--- src/rtl/instr_mem_fetch.sv ---
// ---------------------------------------------------------------------------
// instr_mem_fetch
//   Parametrised instruction store. The program is streamed in through the
//   loader port while in LOAD. Once the final word arrives the block switches
//   to RUN and serves fetch requests. Each fetch is a registered read with a
//   1-cycle latency, so the fetch stage can stall on either side.
//   Reset does not clear the memory contents.
//
// Ports
//   clk        rising-edge clock
//   rst_n      synchronous reset, active-low
//   ld_start   pulse: (re)enter LOAD, write pointer and ld_ovf cleared
//   ld_valid   loader word present (ignored in RUN)
//   ld_data    word written at mem[wptr]
//   ld_last    with ld_valid: final word, go to RUN
//   ld_ovf     sticky: a load word was dropped because wptr >= DEPTH
//   running    1 in RUN; this is the FSM state as seen from outside
//   req_valid  fetch request
//   req_addr   fetch word address
//   req_ready  request accepted when req_valid & req_ready
//   rsp_valid  response present
//   rsp_instr  fetched instruction (NOP when out of range)
//   rsp_addr   address that produced rsp_instr
//   rsp_err    request address was >= DEPTH
//   rsp_ready  consumer takes response
//
// Handshake: a transfer happens on a rising edge where valid & ready are both
// 1. While rsp_valid is 1 and rsp_ready is 0, all rsp_* hold steady and no new
// request is accepted. ld_start discards a pending response.
// ---------------------------------------------------------------------------
module instr_mem_fetch #(
  parameter int                DATA_W = 16,
  parameter int                ADDR_W = 16,
  parameter int                DEPTH  = 128,
  parameter logic [DATA_W-1:0] NOP    = '0
) (
  input  logic              clk,
  input  logic              rst_n,
  input  logic              ld_start,
  input  logic              ld_valid,
  input  logic [DATA_W-1:0] ld_data,
  input  logic              ld_last,
  output logic              ld_ovf,
  output logic              running,
  input  logic              req_valid,
  input  logic [ADDR_W-1:0] req_addr,
  output logic              req_ready,
  output logic              rsp_valid,
  output logic [DATA_W-1:0] rsp_instr,
  output logic [ADDR_W-1:0] rsp_addr,
  output logic              rsp_err,
  input  logic              rsp_ready
);

  // The write pointer must be able to hold DEPTH itself (saturated value).
  localparam int PTR_W = $clog2(DEPTH + 1);
  localparam int IDX_W = (DEPTH > 1) ? $clog2(DEPTH) : 1;
  localparam logic [PTR_W-1:0]  DEPTH_PTR  = PTR_W'(DEPTH);
  // DEPTH may equal 2**ADDR_W, so the range compare needs one extra bit.
  localparam logic [ADDR_W:0]   DEPTH_ADDR = (ADDR_W + 1)'(DEPTH);

  typedef enum logic {
    LOAD = 1'b0,
    RUN  = 1'b1
  } state_t;

  state_t            state_q;
  state_t            state_d;
  logic [PTR_W-1:0]  wptr_q;
  logic [DATA_W-1:0] mem [0:DEPTH-1];

  logic ld_accept;
  logic ld_in_range;
  logic mem_we;
  logic req_in_range;
  logic req_fire;

  // ---------------- FSM ----------------
  always_ff @(posedge clk) begin
    if (!rst_n) state_q <= LOAD;
    else        state_q <= state_d;
  end

  always_comb begin
    state_d = state_q;
    if (ld_start) begin
      state_d = LOAD;
    end else if ((state_q == LOAD) && ld_valid && ld_last) begin
      state_d = RUN;
    end
  end

  assign running = (state_q == RUN);

  // ---------------- loader ----------------
  // ld_start wins over ld_valid in the same cycle.
  assign ld_accept   = (state_q == LOAD) & ld_valid & ~ld_start;
  assign ld_in_range = (wptr_q < DEPTH_PTR);
  assign mem_we      = rst_n & ld_accept & ld_in_range;

  // Memory has no reset: contents survive reset and ld_start.
  always_ff @(posedge clk) begin
    if (mem_we) mem[wptr_q[IDX_W-1:0]] <= ld_data;
  end

  always_ff @(posedge clk) begin
    if (!rst_n) begin
      wptr_q <= '0;
      ld_ovf <= 1'b0;
    end else if (ld_start) begin
      wptr_q <= '0;
      ld_ovf <= 1'b0;
    end else if (ld_accept) begin
      if (!ld_in_range) ld_ovf <= 1'b1;
      // Saturate at DEPTH so a long stream cannot wrap back into the store.
      if (wptr_q != DEPTH_PTR) wptr_q <= wptr_q + 1'b1;
    end
  end

  // ---------------- fetch ----------------
  assign req_ready    = running & (~rsp_valid | rsp_ready);
  assign req_fire     = req_valid & req_ready;
  assign req_in_range = ({1'b0, req_addr} < DEPTH_ADDR);

  always_ff @(posedge clk) begin
    if (!rst_n) begin
      rsp_valid <= 1'b0;
      rsp_instr <= NOP;
      rsp_addr  <= '0;
      rsp_err   <= 1'b0;
    end else if (ld_start) begin
      rsp_valid <= 1'b0;
    end else if (req_fire) begin
      rsp_valid <= 1'b1;
      rsp_addr  <= req_addr;
      rsp_err   <= ~req_in_range;
      rsp_instr <= req_in_range ? mem[req_addr[IDX_W-1:0]] : NOP;
    end else if (rsp_ready) begin
      rsp_valid <= 1'b0;
    end
  end

endmodule

--- config.mk ---
export PLATFORM = ihp-sg13g2
export DESIGN_NAME = instr_mem_fetch
export DESIGN_NICKNAME = d
export VERILOG_FILES = /design/src/rtl/instr_mem_fetch.sv
export SDC_FILE = /design/constraint.sdc
export NUM_CORES = 2
export LEC_CHECK = 0
export ABC_AREA = 1
export CAP_MARGIN = 20
export CORE_ASPECT_RATIO = 1.75
export CORE_UTILIZATION = 45
export CTS_CLUSTER_SIZE = 7
export DETAILED_ROUTE_END_ITERATION = 12
export DONT_BUFFER_PORTS = 1
export RECOVER_POWER = 25
export SYNTH_ARGS = -nofsm -noshare
export SYNTH_HDL_FRONTEND = slang
export SYNTH_SLANG_ARGS = --single-unit
--- constraint.sdc ---
create_clock -name clk -period 1.4 [get_ports clk]
set_input_delay 0.14 -clock clk [delete_from_list [all_inputs] [get_ports clk]]
set_output_delay 0.14 -clock clk [all_outputs]
set_load 0.05 [all_outputs]
==> qor.txt <==
Unrepaired setup endpoints after global routing: yes
Largest area contributor in the netlist: dfrbpq_1
DIE AREA: 487700 um^2
CP max-delay cell: nand3_1
Synth top cells by count: nand2_1 (2854), o21ai_1 (2272), dfrbpq_1 (2092)
Clk slew on worst S/H paths: 20 ps
Metal2 Wirelength: 268400 um
Antenna viol nets, final: 0
Violated checks: negative hold slack, negative setup slack
Most numerous cell in the Yosys netlist: nand2_1
CP endpoint kind: register
Max_cap viols: 0
Critical Path Most Common Cell: nand3_1
Setup skew after layout: 20.11 ps
Crit path buf inv count: 7
# Taps: 0
Pin count of the biggest net entering global routing: 541
Switching share of power: 16.53%
Number of H-tree levels: 6
Power Total: 149.5 mW
Grt ovf: 0
Number of synthesized register bits: 2092
Ant. Diodes: 0
Tcrit/Tclk final: 150.3%
Metal3 wire length: 177100 um
CTS Buf Count: 372
Final HPWL DP: 355900 um
Hold Path Class: input port to register
Max rail drop VDD: 31150 uV
Ranking of synthesized cells by area: dfrbpq_1 (52%), nand2_1 (11%), o21ai_1 (10%)
Vias in the first global route: 90070
CTS tree: built
DR vias/cell: 5.875
Slew margin rel.: 66.38%
Sw power: 24.70 mW
Row count: 231
# nets final: 16440
WS Path Type: input port to register
Final Hold Vio Count: 1
WL/cell: 29.64 um
Clk sink count: 2092
Tmin final: 2104 ps
Top delay family on crit path: buffers and inverters
Cells after Synth: 12110
Global-route usage over all layers: 12.40%
Clock Tree Buf Depth: 4
Crit path arrival time: 2430 ps
Hold_buf cts: 44
RePlAce Congestion: 0.4747
Core Util, Final: 57.95%
Area growth syn-to-layout: 28.31%
Pins over their fanout limit: 0
Drt drc: 0
Detailed Routing Iterations Pass 1: 7
Initial Utilization: 45.16%
Antenna violations before repair: 6
Worst path required time: 1730 ps
Pint: 124.8 mW
DRT iter0 DRCs: 7190
Library cells used by synthesis: 28
Mapped Area: 197200 um^2
Setup TNS after final layout: -400970 ps
Clock power frac: 40.7%
CP peak stage delay: 260 ps
Yosys warns: 1
First-pass GRT wire length: 702200 um
Worst Tran Pin Value: 842.9 ps
Die W: 535.5 um
Port bufs: 0
Endpoints failing setup: 2067
Register area share after synthesis: 51.96%
Final Max Tran Viols: 0
Primary FF master, synth: dfrbpq_1
Pre-CTS setup slack: -1777 ps
Worst setup slack after layout: -704.0 ps
Vias: 96530
Crit path cell chain: buf_8, buf_4, buf_2, buf_4, buf_1, buf_2, a21oi_1, o21ai_1, nand3b_1, nand3_1, nand3_1, buf_4, nand3_1, nand3_1, nand3_1, a21oi_1
Crit path launch type: input port
Synth top area share: 51.96%
CTS root buf: buf_16
PwrDens: 590.6 nW/um^2
Io pins: 76
Routed Metal4 length: 41170 um
Layout cell share with drive strength beyond 1: 13.86%
Die Height: 910.8 um
Mapped Avg Cell Area: 16.29 um^2
Sequential Power Share: 54.4%
Crit path max fanout: 8
Post-Route WL: 487000 um
Core footprint: 436700 um^2
Clock insertion delay at the later pin of the skew report: 450 ps
Leakage power: 13290 nW
Combinational Power Share: 4.9%
Worst hold margin: -6.363 ps
Fmax achieved: 0.4753 GHz
Status: finished, violations left
==> logic make-up (layout without fill, tap and decap cells) <==
| kind of cell | count (synthesis) | in the layout | synth area share, % |
|---|---|---|---|
| compound gates | 2635 | 2635 | 12.13 |
| buf+inv | 1648 | 3883 | 11.91 |
| flops | 2092 | 2092 | 51.96 |
| other cells | 1 | 2092 | 0.003680 |
| simple gates | 5729 | 5729 | 24.00 |
==> worst paths after layout <==
path                             startpoint             to  slack [ps]  cells after the start
worst max-delay path            req_addr[2]   rsp_instr[6]        -700                     16
worst min-delay path            req_addr[6]  rsp_instr[10]          -6                      4
worst max register to register      running      mem[5][4]        -310                     15
worst min register to register  mem[57][13]    mem[57][13]         280                      2
==> area by class of cell <==
class	instances	area, um^2
Sequential cell	2092	102500
Inverter	379	2143
Clock buffer	400	17880
Tie cell	2092	15180
Fill cell	23010	183700
Multi-Input combinational cell	8364	71740
Timing Repair Buffer	3103	43630
Clock inverter	1	5.443
==> metal layers <==
metal   GRT usage [%]  vias up  share of wire (%)
Metal4          1.327       41                8.5
Metal2          33.65    44600                 55
Metal5              0        -              0.085
Metal1              -    48150                  -
Metal3          16.33     3738                 36
==> worst register-to-register path, stage by stage (launching register included) <==
cell and delay (ps):
dfrbpq_2 180, nor3_2 130, buf_8 120, inv_4 30
nor3_2 110, buf_1 100, nand3_1 80, buf_4 110
buf_8 70, nor2_2 70, buf_8 100, nand2_2 90
buf_1 120, buf_8 90, buf_8 80, o21ai_1 90
==> placed cells by master, fill, tap and decap left out, types with 11 or more instances in the layout <==
cell type,netlist,final
nand2_1,2854,2739
nand2b_1,785,785
nor2_2,9,13
inv_1,366,365
nand2_2,107,222
buf_16,2,574
buf_4,318,440
dlygate4sd3_1,0,44
a21oi_2,2,11
nor3_1,65,65
o21ai_1,2272,2272
nand3_1,1288,1288
dfrbpq_1,2092,2091
buf_2,101,375
nand3b_1,242,242
a21oi_1,358,349
nor2_1,358,354
buf_1,260,1461
tiehi,1,2092
buf_8,588,609
==> stage by stage <==
step | std cells | area (um^2)
2_1_floorplan | 14200 | 212400
3_3_place_gp | 15850 | 225700
3_5_place_dp | 15860 | 225700
4_1_cts | 16380 | 249500
5_1_grt | 16430 | 253100
6_report | 16430 | 253100
==> timing repair <==
action / 4_1_cts / 5_1_grt
pin swaps: 84 / 63
resized for setup: 427 / 318
endpoints found under the hold margin: 241 / 14
setup endpoints to repair: 2073 / 2078
setup buffers: 92 / 54
==> power groups by stage <==
| stage | logic (mW) | registers (mW) | clock network [mW] |
|---|---|---|---|
| 2_1_floorplan | 4.33 | 81.9 | 0 |
| 3_3_place_gp | 6.96 | 82.0 | 0 |
| 3_5_place_dp | 6.98 | 82.0 | 0 |
| 4_1_cts | 7.22 | 81.3 | 60.7 |
| 5_1_grt | 8.11 | 81.3 | 63.0 |
| 6_report | 7.27 | 81.3 | 60.9 |
==> state kept, by name (all words and copies together), names as in the netlist <==
signal,flops
wptr_q,8
rsp_addr,16
rsp_valid,1
rsp_err,1
running,1
rsp_instr,16
ld_ovf,1
mem,2048
No activity file was read; power rests on OpenSTA's default activity.
